[src/rtl/otp_stream_arbiter.sv]
// One-time-pad XOR stage shared round-robin between two message channels, fed from a pad FIFO.
// Optional pad_low flag is built only when OTP_PAD_LOW_EN is defined.
module otp_stream_arbiter #(
  parameter int DEPTH     = 16,
  parameter int LOW_WATER = 2
) (
  input  logic                     clk,
  input  logic                     rst_n,
  input  logic                     pad_valid,
  input  logic [7:0]               pad_data,
  output logic                     pad_ready,
  input  logic [1:0]               req_valid,
  input  logic [15:0]              req_message,
  output logic [1:0]               req_ready,
  output logic                     out_valid,
  output logic [7:0]               out_data,
  output logic                     out_chan,
  input  logic                     out_ready,
  output logic [$clog2(DEPTH):0]   pad_count,
  output logic                     pad_low
);

  localparam int AW = $clog2(DEPTH);
  localparam int CW = AW + 1;
  localparam logic [CW-1:0] FULL = CW'(DEPTH);

  logic [7:0]    mem [DEPTH];
  logic [AW-1:0] wr_ptr;
  logic [AW-1:0] rd_ptr;
  logic          last_grant;
  logic          can_issue;
  logic          push;
  logic          pop;
  logic          gnt_chan;
  logic [7:0]    msg_byte;

  assign pad_ready = (pad_count != FULL);
  assign push      = pad_valid && pad_ready;
  assign can_issue = (pad_count != '0) && (!out_valid || out_ready);

  // Contention goes to the channel that did not win last time.
  always_comb begin
    req_ready = 2'b00;
    if (can_issue) begin
      case (req_valid)
        2'b01:   req_ready = 2'b01;
        2'b10:   req_ready = 2'b10;
        2'b11:   req_ready = last_grant ? 2'b01 : 2'b10;
        default: req_ready = 2'b00;
      endcase
    end
  end

  assign pop      = |(req_valid & req_ready);
  assign gnt_chan = req_ready[1];
  assign msg_byte = gnt_chan ? req_message[15:8] : req_message[7:0];

  // NOTE: pad storage has no reset; pointers and count alone decide which entries are live.
  always_ff @(posedge clk) begin
    if (push) mem[wr_ptr] <= pad_data;
  end

  // NOTE: non-blocking assignments so every register samples pre-edge values.
  always_ff @(posedge clk) begin
    if (!rst_n) begin
      wr_ptr     <= '0;
      rd_ptr     <= '0;
      pad_count  <= '0;
      last_grant <= 1'b1;
      out_valid  <= 1'b0;
      out_data   <= 8'h00;
      out_chan   <= 1'b0;
    end else begin
      if (push) wr_ptr <= wr_ptr + AW'(1);
      if (pop)  rd_ptr <= rd_ptr + AW'(1);

      case ({push, pop})
        2'b10:   pad_count <= pad_count + CW'(1);
        2'b01:   pad_count <= pad_count - CW'(1);
        default: pad_count <= pad_count;
      endcase

      if (pop) begin
        out_data   <= mem[rd_ptr] ^ msg_byte;
        out_chan   <= gnt_chan;
        out_valid  <= 1'b1;
        last_grant <= gnt_chan;
      end else if (out_ready) begin
        out_valid  <= 1'b0;
      end
    end
  end

`ifdef OTP_PAD_LOW_EN
  assign pad_low = (pad_count < CW'(LOW_WATER));
`else
  assign pad_low = 1'b0;
`endif

endmodule

[config.mk]
export PLATFORM = ihp-sg13g2
export DESIGN_NAME = otp_stream_arbiter
export DESIGN_NICKNAME = d
export VERILOG_FILES = /design/src/rtl/otp_stream_arbiter.sv
export SDC_FILE = /design/constraint.sdc
export NUM_CORES = 1
export LEC_CHECK = 0
export BUFFER_PORTS_ARGS = -buffer_cell sg13g2_buf_2
export CORE_AREA = 25 25 237 198
export CTS_CLUSTER_SIZE = 6
export DETAILED_ROUTE_END_ITERATION = 10
export DIE_AREA = 0 0 262 223
export GPL_TIMING_DRIVEN = 1
export PLACE_DENSITY = 0.6
export SYNTH_ARGS = -nofsm -noshare
export SYNTH_HDL_FRONTEND = slang
export SYNTH_SLANG_ARGS = --single-unit
[constraint.sdc]
create_clock -name clk -period 1.4 [get_ports clk]
set_clock_uncertainty 0.15 [all_clocks]
set_input_delay 0 -clock clk [delete_from_list [all_inputs] [get_ports clk]]
set_output_delay 0 -clock clk [all_outputs]
set_load 0.05 [all_outputs]
==> Word-level counts from Yosys, hierarchy flattened <==
Memories as Yosys holds them, arrays and structs flattened. A register that Yosys moved wholly into a read port is not among the register bits.
Index checks and enable logic that the tools add are counted.
{ "totals": {"ram_bits": 128, "output_inout_bits": 19, "inputBits": 30, "mem_count": 1, "romBits": 0, "latchBits": 0, "reg_bits": 24} }
{ "op_classes": {"multipliers": 0, "shifts": 0, "n_eq_ne": 6, "n_reduce_logical": 8, "bitwise": 2, "add_sub_neg": 4, "div": 0, "magnitude_cmp": 0, "mux": 11} }
{ "mem_list": {"columns": ["memory", "depth", "word_bits", "rd", "rd_clocked_by_memory_dff", "write_ports", "line", "rtl"], "rows": [
  ["mem", 16, 8, 1, 1, 1, "27", "logic [7:0] mem [DEPTH];"]
]} }
{ "ops": {"columns": ["operator", "n"], "rows": [
  ["$pmux 5 s2", 1],
  ["$add 4x1->4 const B", 2],
  ["$mux 4", 2],
  ["$mux 8", 1],
  ["$xor 8x8->8", 1],
  ["$eq 2x2->1 const B", 3],
  ["$pmux 2 s3", 1],
  ["$add 5x1->5 const B", 1],
  ["$ne 5x5->1 const B", 1],
  ["$reduce_bool 5->1", 1],
  ["$sub 5x1->5 const B", 1],
  ["$eq 2x1->1 const B", 2],
  ["$mux 1", 4],
  ["$mux 2", 2],
  ["$reduce_bool 2->1", 2],
  ["$and 2x2->2", 1],
  ["$logic_and 1x1->1", 2],
  ["$reduce_or 2->1", 1],
  ["$logic_not 1->1", 1],
  ["$logic_or 1x1->1", 1]
]} }

==> Longest topological paths before layout <==
Gate-level depths: netlist (run 1).
{ "logic_depth": {"ltp_word": 8, "ltp_mapped": 8, "mapped_depth_nobuf": 5} }

==> Worst setup path after synthesis (run 1) <==
No wires, ideal clock.
{ "synth_timing": {"path_kind": "register to register", "start": "register pad_count[2]", "end": "register out_chan", "synth_period_minus_slack_ps": 1529, "arrival_time_ps": 1255, "stages_incl_launch_ff": 8, "n_path_buf": 2, "required_ps": 1125, "path_slack_ps": -129, "path_cell_list": "dfrbpq_1 > buf_4 > or4_1 > o21ai_1 > buf_2 > nor2_1 > a21oi_1 > nor2_1"} }
{ "synth_via": {"elab_chain_len": 5} }
{ "synth_rtl": {"columns": ["element", "line", "rtl"], "rows": [
  ["from (decl)", "19", "output logic [$clog2(DEPTH):0] pad_count,"],
  ["from (signal assigned)", "78", "2'b10: pad_count <= pad_count + CW'(1);"],
  ["from (signal assigned)", "79", "2'b01: pad_count <= pad_count - CW'(1);"],
  ["from (signal assigned)", "80", "default: pad_count <= pad_count;"],
  ["$reduce_bool 5->1 (*)", "39", "assign can_issue = (pad_count != '0) && (!out_valid || out_ready);"],
  ["$logic_and 1x1->1 (*)", "39", null],
  ["$mux 2 (*)", "44", "if (can_issue) begin"],
  ["net req_ready[1]", "14", "output logic [1:0] req_ready,"],
  ["$and 2x2->2", "54", "assign pop = |(req_valid & req_ready);"],
  ["$reduce_or 2->1", "54", null],
  ["to (signal assigned)", "85", "out_chan <= gnt_chan;"],
  ["to (decl)", "17", "output logic out_chan,"]
]} }
The timed path passes the listed nets; every way through them passes the cells marked *.
A chain may end at the register's enable or synchronous reset.

==> Worst setup path in the final report (run 1) <==
{ "layout_timing": {"start": "register pad_count[0]", "end": "register out_data[4]"} }
{ "layout_via": {"elab_chain_len": 5, "elab_cells_between_ends": 7, "classes_between": "2 x mux; 2 x bitwise; 3 x reduce/logical"} }
{ "layout_rtl": {"columns": ["element", "line", "rtl"], "rows": [
  ["$reduce_bool 5->1 (*)", "39", null],
  ["$logic_and 1x1->1 (*)", "39", null],
  ["$mux 2 (*)", "44", null],
  ["$mux 8 / $and 2x2->2 (equally long branches)", "56, 54", null],
  ["$xor 8x8->8 / $reduce_or 2->1 (equally long branches)", "84, 54", null],
  ["to (signal assigned)", "84", "out_data <= mem[rd_ptr] ^ msg_byte;"],
  ["to (decl)", "16", "output logic [7:0] out_data,"]
]} }
Every way passes the cells marked *; elsewhere a longest branch is shown, timed or not.

==> results.md, run 1 <==
* Slew HR at roughly nine tenths
* Starting Density at 39.57%
* Synthesized area per cell at around 24 um2
* Flops & latches, synth at around 160
* Top post-synthesis cells by count: dfrbpq_1, mux2_1, mux4_1
* Hold path depth at 3
* Clock Latency Late Sink at 0.38 ns
* Flop pwr share at a little under half
* Failing checks: max-fanout violations, negative setup slack
* FF-to-FF setup slack at -0.11 ns
* DR vias/cell at between 5 and 6
* CTS tree: built
* Synth top area cells: dfrbpq_1, mux2_1, mux4_1
* Routed Wire Length at approximately 28000 um
* Cell with the most instances after synthesis: dfrbpq_1
* Arrival time worst endpoint at between 1.5 and 2 ns
* Worst setup EP type: register
* Tap cells at 0
* GRT Overall Usage at approximately 6.4%
* Final Wtd Congestion at approximately 0.53
* Rows at 45
* WL Metal4 at 403 um
* Yosys top cell by area: dfrbpq_1
* Initial drt markers at 278
* WS Path Type: register to register
* Final antenna-violating net count at 0
* # IOs at 49
* Hold slack at about 0.083 ns
* Max Slew Vio Count at 0
* Syn Inst Count at 600
* DRC at 0
* Fin crit period at 1.512 ns
* Post-synth top flop: dfrbpq_1
* Net Sw Power at 3.367 mW
* Pwr dens at between 800 and 900 mW/mm2
* Critical path fanouts, max at 7
* # diodes at 0
* Die X at 262 um
* Total power draw at roughly 15 mW
* Wire length on Metal3 at about 14000 um
* Initial antenna violation count at 0
* Grt total ovfl at 0
* Clock power share at 32.5%
* Max-cap violations at 0
* Sw frac at 22.15%
* Reg clk slew, reported paths at roughly 0.03 ns
* Total vias in the final route at between 5000 and 6000
* Vias in the first global route at between 6000 and 7000
* First-pass GRT wire length at 42650 um
* Post-DP HPWL at around 20000 um
* First-pass iteration count of the detailed router at 5
* Synth Cell Area at between 0.01 and 0.015 mm2
* Status: finished with violations
* Leakage at roughly 1200 nW
* Final Setup Violations at 110
* Hold Path Class: input pin to register
* YS warnings at 1
* Reg2Reg Depth at 8
* Fin. Hold Viols at 0
* Num CTS Buffers at 49
* Final nets at between 900 and 1000
* Count of input and output buffers at between 40 and 50
* Final Worst Setup Slack at -0.1123 ns
* Slew @ Worst Pin at ~0.27 ns
* Chip height at ~220 um
* R2R Path Start: pad_count[0]$_SDFFE_PN0P_
* WP data required at approximately 1.5 ns
* Seq/Total Area, Yosys at between 50% and 60%
* Crit start category: register
* Metal2 Routed Length at 13870 um
* CTS root buf: buf_8
* Area share of the largest cell type after synthesis at a little over half
* Critical Path Start: pad_count[0]$_SDFFE_PN0P_
* Pint at approximately 12 mW
* Htree depth at 5
* Deepest clock path buffer count at 3
* Largest net degree at the start of global routing at 17
* Avg WL per Cell at ~29 um
* Crit share post-route at 108.0%
* Logic pwr share at around a fifth
* Total die area at a little under 0.06 mm2
* Fraction of layout cells with a size suffix above 1 at 19.63%
* Core area at between 0.03 and 0.04 mm2
* Max Used Layer: Metal4
* CP Capture Point: out_data[4]$_SDFFE_PN0P_
* Pre-CTS setup slack at -0.1108 ns
* Max-fanout violation count at 1
* VDD IR-drop max at between 7 and 8 mV
* Final setup TNS at -3.523 ns
* R2r endpoint: out_data[4]$_SDFFE_PN0P_
* RSZ-0062 raised after global routing: true
* Clk sinks at between 150 and 200
* Syn-to-layout area delta at 32.70%
* Max Clock Freq at ~660 MHz
* Netlist cell types at 39
-- timing repair --
action,in CTS,in global routing
hold endpoints to repair,147,1
setup endpoints to repair,113,148
gates cloned,0,0
hold buffers,30,1
setup buffers,15,29
pin swaps,30,24
resized for setup,25,33
-- critical path, stage by stage, from the launching register on --
cell      delay [ns]
dfrbpq_2        0.18
or4_1           0.23
buf_2           0.10
o21ai_1         0.15
buf_4           0.17
buf_1           0.08
o21ai_1         0.09
a221oi_1        0.15
nand3b_1        0.10
-- layer usage --
layer,track usage [%],up-vias
Metal3,11.50,62
Metal4,0.1438,0
Metal5,0,-
Metal2,14.32,2475
Metal1,-,2906
-- cell families (layout without fill, tap and decap cells) --
| kind of cell | after synthesis | after routing | synth area share (%) |
|---|---|---|---|
| buf+inv | 72 | 280 | 5.629 |
| xor+xnor | 10 | 10 | 1.021 |
| mux | 173 | 173 | 26.57 |
| flops | 156 | 156 | 53.76 |
| other cells | 2 | 157 | 0.1021 |
| simple gates | 145 | 145 | 9.624 |
| compound gates | 42 | 42 | 3.290 |
-- layout make-up --
class	count	area, um2
Clock buffer	50	1511
Clock inverter	4	21.77
Fill cell	1887	17060
Inverter	10	54.43
Multi-Input combinational cell	370	5855
Sequential cell	156	7653
Tie cell	157	1139
Timing Repair Buffer	216	2629
-- worst min path at each step --
stage,from,to
2_1_floorplan,rst_n,pad_count[2]$_SDFFE_PN0P_
3_3_place_gp,rst_n,last_grant$_SDFFE_PN1P_
3_5_place_dp,rst_n,last_grant$_SDFFE_PN1P_
4_1_cts,rst_n,out_valid$_SDFFE_PN0P_
5_1_grt,pad_data[3],mem[2][3]$_DFFE_PP_
6_report,pad_data[3],mem[2][3]$_DFFE_PP_
-- metrics by stage --
| stage | instances | area (um2) | utilization, % |
|---|---|---|---|
| 6_report | 963 | 18860 | 52.51 |
| 5_1_grt | 963 | 18860 | 52.51 |
| 4_1_cts | 938 | 18480 | 51.43 |
| 3_5_place_dp | 839 | 16170 | 45.01 |
| 3_3_place_gp | 839 | 16170 | 45.01 |
| 2_1_floorplan | 755 | 15410 | - |
-- power by group through the flow --
stage               Sequential [mW]  Combinational, mW  Clock (mW)
floorplan                      7.35               1.76           0
global placement               7.15               2.70           0
detailed placement             7.17               2.74           0
CTS                            7.12               2.94        4.98
global route                   7.16               3.42        5.19
finish                         7.12               3.15        4.94
-- registers in the layout, indices dropped and copies added (netlist names), named ones only --
name,count
mem,128
out_data,8
pad_count,5
rd_ptr,4
wr_ptr,4
last_grant,1
out_chan,1
out_valid,1
-- layout by cell type (no fill, tap or decap), types with 5 or more instances in the layout --
| master | count |
|---|---|
| mux2_1 | 141 |
| dlygate4sd3_1 | 31 |
| nand3_1 | 27 |
| a22oi_1 | 13 |
| xor2_1 | 5 |
| mux4_1 | 32 |
| buf_2 | 62 |
| dfrbpq_1 | 150 |
| nor2_1 | 11 |
| nor3_2 | 5 |
| buf_4 | 5 |
| nand3b_1 | 8 |
| nand2_2 | 11 |
| tiehi | 156 |
| nor2_2 | 8 |
| xnor2_1 | 5 |
| o21ai_1 | 13 |
| buf_1 | 83 |
| buf_8 | 67 |
| dfrbpq_2 | 6 |
| buf_16 | 18 |
| nand4_1 | 12 |
| nor2b_1 | 5 |
| nand2_1 | 20 |
| inv_1 | 14 |
| or2_1 | 11 |
| a221oi_1 | 9 |
| nand2b_1 | 9 |
Power figures use the tool's default switching activity.
==> run 2: changes to the inputs <==
--- a/config.mk
+++ b/config.mk
@@ -6,12 +6,15 @@
 export NUM_CORES = 1
 export LEC_CHECK = 0
 export BUFFER_PORTS_ARGS = -buffer_cell sg13g2_buf_2
+export CELL_PAD_IN_SITES_DETAIL_PLACEMENT = 0
+export CELL_PAD_IN_SITES_GLOBAL_PLACEMENT = 2
 export CORE_AREA = 25 25 237 198
 export CTS_CLUSTER_SIZE = 6
 export DETAILED_ROUTE_END_ITERATION = 10
 export DIE_AREA = 0 0 262 223
 export GPL_TIMING_DRIVEN = 1
-export PLACE_DENSITY = 0.6
+export PLACE_DENSITY = 0.76
+export SKIP_LAST_GASP = 1
 export SYNTH_ARGS = -nofsm -noshare
 export SYNTH_HDL_FRONTEND = slang
 export SYNTH_SLANG_ARGS = --single-unit
==> results.md, run 2 (synthesized netlist as in run 1, its figures left out) <==
* Reg clk slew, reported paths at 0.03 ns (about the same)
* Arrival time worst endpoint at 1.54 ns (was 1.63 ns)
* Multi-input logic area at 0.005835 mm2 (was 0.005855 mm2)
* Register area at 0.007653 mm2 (unchanged)
* CP max-delay cell: or4_1 (unchanged)
* Design area at 0.01864 mm2 (was 0.01886 mm2)
* Pre-CTS setup slack at -0.1061 ns (was -0.1108 ns)
* Layout Cells excl Fill at 949 (was 963)
* Num CTS Buffers at 49 (unchanged)
* WL Metal4 at 161 um (was 403 um)
* Cell family with most CP delay: compound AO/OA/AOI/OAI gates (unchanged)
* Final Util at 51.89% (was 52.51%)
* Core area at 0.03593 mm2 (unchanged)
* Worst path bufs/invs at 2 (was 3)
* Final Wtd Congestion at 0.5236 (was 0.5332)
* Rows at 45 (unchanged)
* Clk sinks at 156 (unchanged)
* Syn-to-layout area delta at 31.13% (was 32.70%)
* Worst setup EP type: register (unchanged)
* Tap cells at 0 (unchanged)
* Leakage at 1217 nW (was 1215 nW)
* Top reg by flops: mem (unchanged)
* CTS root buf: buf_8 (unchanged)
* WS Path Type: register to register (unchanged)
* Slowest Stage Delay on Critical Path at 0.22 ns (was 0.23 ns)
* Wire length on Metal3 at 13350 um (was 13710 um)
* Count of input and output buffers at 47 (unchanged)
* Post-DP HPWL at 20080 um (was 20340 um)
* GRT Overall Usage at 6.217% (was 6.416%)
* # IOs at 49 (unchanged)
* Max-cap violations at 0 (unchanged)
* Fraction of layout cells with a size suffix above 1 at 18.55% (was 19.63%)
* Most frequent CP cell: o21ai_1 (unchanged)
* CTS tree: built (unchanged)
* Final antenna-violating net count at 0 (unchanged)
* Fin. Hold Viols at 0 (unchanged)
* Largest net degree at the start of global routing at 17 (unchanged)
* WP data required at 1.49 ns (was 1.51 ns)
* Crit start category: register (unchanged)
* Most common cell after layout, fill and taps aside: tiehi (unchanged)
* Max reg flops at 128 (unchanged)
* Die X at 262 um (unchanged)
* Deepest clock path buffer count at 3 (unchanged)
* Final setup TNS at -0.5079 ns (was -3.523 ns)
* Total vias in the final route at 5389 (was 5443)
* First-pass iteration count of the detailed router at 4 (was 5)
* Grt total ovfl at 0 (unchanged)
* Commonest cells after routing, fill and taps aside: tiehi, dfrbpq_1, mux2_1, buf_1, buf_8 (unchanged)
* Metal2 Routed Length at 13540 um (was 13870 um)
* Fin crit period at 1.449 ns (was 1.512 ns)
* Max Slew Vio Count at 0 (unchanged)
* VDD IR-drop max at 9.725 mV (was 7.454 mV)
* Status: finished with violations (unchanged)
* Pwr dens at 807.8 mW/mm2 (was 805.9 mW/mm2)
* # diodes at 0 (unchanged)
* Critical path fanouts, max at 8 (was 7)
* DR vias/cell at 5.679 (was 5.652)
* Final nets at 976 (was 990)
* Routed Wire Length at 27050 um (was 27990 um)
* Failing checks: max-fanout violations, negative setup slack (unchanged)
* Cell chain of the critical path: or4_1 -> buf_2 -> o21ai_1 -> buf_4 -> o21ai_1 -> a221oi_1 -> nand3b_1 (was or4_1 -> buf_2 -> o21ai_1 -> buf_4 -> buf_1 -> o21ai_1 -> a221oi_1 -> nand3b_1)
* Slew @ Worst Pin at 0.2719 ns (was 0.2686 ns)
* DP Area at 0.01618 mm2 (was 0.01617 mm2)
* Crit share post-route at 103.5% (was 108.0%)
* Initial antenna violation count at 0 (unchanged)
* Placed cell count at 841 (was 839)
* Hold slack at 0.02972 ns (was 0.08317 ns)
* DRC at 0 (unchanged)
* Hold Path Class: input pin to register (unchanged)
* RSZ-0062 raised after global routing: true (unchanged)
* Final Worst Setup Slack at -0.04885 ns (was -0.1123 ns)
* Total die area at 0.05843 mm2 (unchanged)
* Vias in the first global route at 5942 (was 6038)
* Avg WL per Cell at 28.51 um (was 29.07 um)
* Initial drt markers at 257 (was 278)
* Starting Density at 39.57% (unchanged)
* Clock Latency Late Sink at 0.36 ns (was 0.38 ns)
* Final Setup Violations at 32 (was 110)
* Chip height at 223 um (unchanged)
* Max Clock Freq at 690.2 MHz (was 661.3 MHz)
* First-pass GRT wire length at 41460 um (was 42650 um)
* Total power draw at 15.06 mW (was 15.20 mW)
* Htree depth at 5 (unchanged)
* Max-fanout violation count at 1 (unchanged)
* Slew HR at 89.15% (was 89.29%)
* Fill cell count at 1948 (was 1887)
* Biggest regs: mem x128, out_data x8, pad_count x5 (unchanged)
run 2: changes by cell type in the layout (fill, tap and decap cells not counted), sizes merged:
cell	previous run	this run
buf	235	223
dlygate4sd3	31	29
run 2: area by class of cell:
cell class | count | area share (%)
clock buffers | 50 | 8.108
flip-flops and latches | 156 | 41.06
clock inverters | 4 | 0.1168
tie cells | 157 | 6.113
repair buffers | 202 | 13.01
multi-input cells | 370 | 31.30
inverters | 10 | 0.2920
run 2: worst register-to-register path: cells and delay by family (launching register included):
family | cells | stage delay [ns]
compound gates | 3 | 0.42
buf+inv | 2 | 0.25
simple gates | 2 | 0.32
flops | 1 | 0.19
run 2: timing repair:
action,CTS,global route
pin swaps,7,33
setup buffers,8,17
hold endpoints to repair,153,0
hold buffers,29,0
endpoints found under the setup margin,38,125
gates resized for setup,14,24
run 2: power by group:
part,switching [mW],internal (mW)
clock,1.49,3.40
sequential,0.251,6.87
combinational,1.55,1.50
run 2: final timing paths:
kind | startpoint | endpoint | slack (ns) | depth (start not counted)
hold / removal | rst_n | last_grant$_SDFFE_PN1P_ | 0.03 | 3
setup reg to reg | pad_count[0]$_SDFFE_PN0P_ | out_data[0]$_SDFFE_PN0P_ | -0.05 | 7
hold reg to reg | mem[9][5]$_DFFE_PP_ | mem[9][5]$_DFFE_PP_ | 0.16 | 1
setup / recovery | pad_count[0]$_SDFFE_PN0P_ | out_data[0]$_SDFFE_PN0P_ | -0.05 | 7
run 2: per-layer routing:
| layer | up-vias | share of wire [%] | GRT usage (%) |
|---|---|---|---|
| Metal3 | 34 | 49 | 11.14 |
| Metal2 | 2477 | 50 | 13.99 |
| Metal4 | 0 | 0.60 | 0.01514 |
| Metal1 | 2878 | - | - |
| Metal5 | - | 0 | 0 |
==> run 3: changes to the inputs <==
--- a/config.mk
+++ b/config.mk
@@ -8,12 +8,12 @@
 export BUFFER_PORTS_ARGS = -buffer_cell sg13g2_buf_2
 export CELL_PAD_IN_SITES_DETAIL_PLACEMENT = 0
 export CELL_PAD_IN_SITES_GLOBAL_PLACEMENT = 2
-export CORE_AREA = 25 25 237 198
+export CORE_AREA = 25 25 252 210
 export CTS_CLUSTER_SIZE = 6
 export DETAILED_ROUTE_END_ITERATION = 10
-export DIE_AREA = 0 0 262 223
+export DIE_AREA = 0 0 277 235
 export GPL_TIMING_DRIVEN = 1
-export PLACE_DENSITY = 0.76
+export PLACE_DENSITY = 0.68
 export SKIP_LAST_GASP = 1
 export SYNTH_ARGS = -nofsm -noshare
 export SYNTH_HDL_FRONTEND = slang
==> results.md, run 3 (synthesized netlist as in run 1, its figures left out) <==
* Status: finished with violations (unchanged)
* Failing checks: max-fanout violations, negative setup slack (unchanged)
* WP data required at 1.25 ns (was 1.49 ns)
* Sw frac at 22.13% (was 21.82%)
* DRC at 0 (unchanged)
* CTS root buf: buf_8 (unchanged)
* Clock Latency Late Sink at 0.37 ns (was 0.36 ns)
* DR vias/cell at 5.645 (was 5.679)
* Max-fanout violation count at 1 (unchanged)
* Clk sinks at 156 (unchanged)
* Slew @ Worst Pin at 0.2824 ns (was 0.2719 ns)
* Pwr dens at 812.9 mW/mm2 (was 807.8 mW/mm2)
* Final Worst Setup Slack at -0.04580 ns (was -0.04885 ns)
* Critical path fanouts, max at 2 (was 8)
* Register area at 0.007651 mm2 (was 0.007653 mm2)
* Biggest regs: mem x128, out_data x8, pad_count x5 (unchanged)
* Leakage at 1545 nW (was 1217 nW)
* Crit share post-route at 103.3% (was 103.5%)
* Crit start category: register (unchanged)
* WS Path Type: register to output port (was register to register)
* Count of input and output buffers at 47 (unchanged)
* Clock power share at 32.7% (was 32.5%)
* Max-cap violations at 0 (unchanged)
* Largest net degree at the start of global routing at 17 (unchanged)
* Hold Path Class: input pin to register (unchanged)
* GRT Overall Usage at 5.880% (was 6.217%)
* Fin crit period at 1.446 ns (was 1.449 ns)
* Logic pwr share at 20.1% (was 20.2%)
* Total die area at 0.06510 mm2 (was 0.05843 mm2)
* Die X at 277 um (was 262 um)
* Max Slew Vio Count at 0 (unchanged)
* Num CTS Buffers at 49 (unchanged)
* RSZ-0062 raised after global routing: true (unchanged)
* Vias in the first global route at 6118 (was 5942)
* Net Sw Power at 3.350 mW (was 3.285 mW)
* Fin. Hold Viols at 0 (unchanged)
* Final setup TNS at -0.5924 ns (was -0.5079 ns)
* Pint at 11.79 mW (was 11.77 mW)
* Most common cell after layout, fill and taps aside: tiehi (unchanged)
* Total vias in the final route at 5323 (was 5389)
* Total power draw at 15.14 mW (was 15.06 mW)
* # diodes at 0 (unchanged)
* Final nets at 970 (was 976)
* Syn-to-layout area delta at 31.00% (was 31.13%)
* Flop pwr share at 47.3% (about the same)
* Top reg by flops: mem (unchanged)
* Reg clk slew, reported paths at 0.03 ns (about the same)
* Tap cells at 0 (unchanged)
* Max reg flops at 128 (unchanged)
* Final Wtd Congestion at 0.5111 (was 0.5236)
* Grt total ovfl at 0 (unchanged)
* Multi-input logic area at 0.005839 mm2 (was 0.005835 mm2)
* Initial antenna violation count at 0 (unchanged)
* Deepest clock path buffer count at 3 (unchanged)
* Final antenna-violating net count at 0 (unchanged)
* First-pass iteration count of the detailed router at 4 (unchanged)
* Routed Wire Length at 28260 um (was 27050 um)
* Slew HR at 88.74% (was 89.15%)
* Core area at 0.04111 mm2 (was 0.03593 mm2)
* First-pass GRT wire length at 43330 um (was 41460 um)
* Fraction of layout cells with a size suffix above 1 at 18.66% (was 18.55%)
* # IOs at 49 (unchanged)
* Rows at 48 (was 45)
* Fill cell count at 2339 (was 1948)
* Starting Density at 34.58% (was 39.57%)
* Final Setup Violations at 33 (was 32)
* Initial drt markers at 213 (was 257)
* Commonest cells after routing, fill and taps aside: tiehi, dfrbpq_1, mux2_1, buf_1, buf_8 (unchanged)
* CTS tree: built (unchanged)
* Post-DP HPWL at 21430 um (was 20080 um)
* Htree depth at 5 (unchanged)
* Chip height at 235 um (was 223 um)
* Hold slack at 0.03346 ns (was 0.02972 ns)
* VDD IR-drop max at 9.769 mV (was 9.725 mV)
* Arrival time worst endpoint at 1.30 ns (was 1.54 ns)
* Max Clock Freq at 691.7 MHz (was 690.2 MHz)
* Worst setup EP type: output port (was register)
* Avg WL per Cell at 29.97 um (was 28.51 um)
-- run 3: changes by cell type in the layout (fill, tap and decap cells not counted), sizes merged --
cell,before,now
buf,223,216
dlygate4sd3,29,30
-- run 3: power by group through the flow --
stage	sequential, mW	clock [mW]	combinational, mW
detailed placement	7.20	0	2.76
finish	7.15	4.94	3.04
global route	7.21	5.22	3.32
CTS	7.16	5.00	2.96
global placement	7.21	0	2.74
floorplan	7.35	0	1.76
-- run 3: final cells by class --
class                   instances  share of cell area [%]
flip-flops and latches        156                   41.09
repair buffers                196                   12.92
multi-input cells             370                   31.35
tie cells                     157                   6.118
clock buffers                  50                   8.116
inverters                      10                  0.2923
clock inverters                 4                  0.1169
-- run 3: timing repair --
action                                 in CTS  in global routing
pin swaps                                  26                 26
gates resized for setup                    20                 18
setup endpoints to repair                 124                154
hold buffers                               30                  0
setup buffers                              12                  5
endpoints found under the hold margin     147                  0
-- run 3: worst max-delay path, stage by stage, from the launching register on --
cell	delay (ns)
dfrbpq_2	0.19
or4_1	0.22
buf_2	0.09
o21ai_1	0.15
buf_1	0.12
nor2_2	0.05
buf_8	0.10
-- run 3: layer usage --
metal	GRT usage (%)	vias up	part of all wire, %	routed length (um)
Metal4	0.1530	0	1.4	406
Metal3	10.92	50	51	14540
Metal5	0	-	0	0
Metal2	12.58	2403	47	13310
Metal1	-	2870	-	-
-- run 3: per-stage QoR --
step / area (um2) / util [%] / instances / setup WS, ns
2_1_floorplan: 15410 / - / 755 / -0.03423
3_3_place_gp: 16260 / 39.54 / 843 / -0.06989
3_5_place_dp: 16260 / 39.54 / 843 / -0.06535
4_1_cts: 18510 / 45.02 / 939 / -0.04987
5_1_grt: 18620 / 45.30 / 943 / -0.1466
6_report: 18620 / 45.30 / 943 / -0.04580
-- run 3: final timing paths --
path | startpoint | endpoint | slack, ns | depth (start not counted)
worst max-delay path | pad_count[3]$_SDFFE_PN0P_ | req_ready[1] | -0.05 | 6
worst min-delay path | rst_n | last_grant$_SDFFE_PN1P_ | 0.03 | 3
worst min register to register | out_chan$_SDFFE_PN0P_ | out_chan$_SDFFE_PN0P_ | 0.16 | 2
worst max register to register | pad_count[3]$_SDFFE_PN0P_ | out_data[3]$_SDFFE_PN0P_ | -0.05 | 7
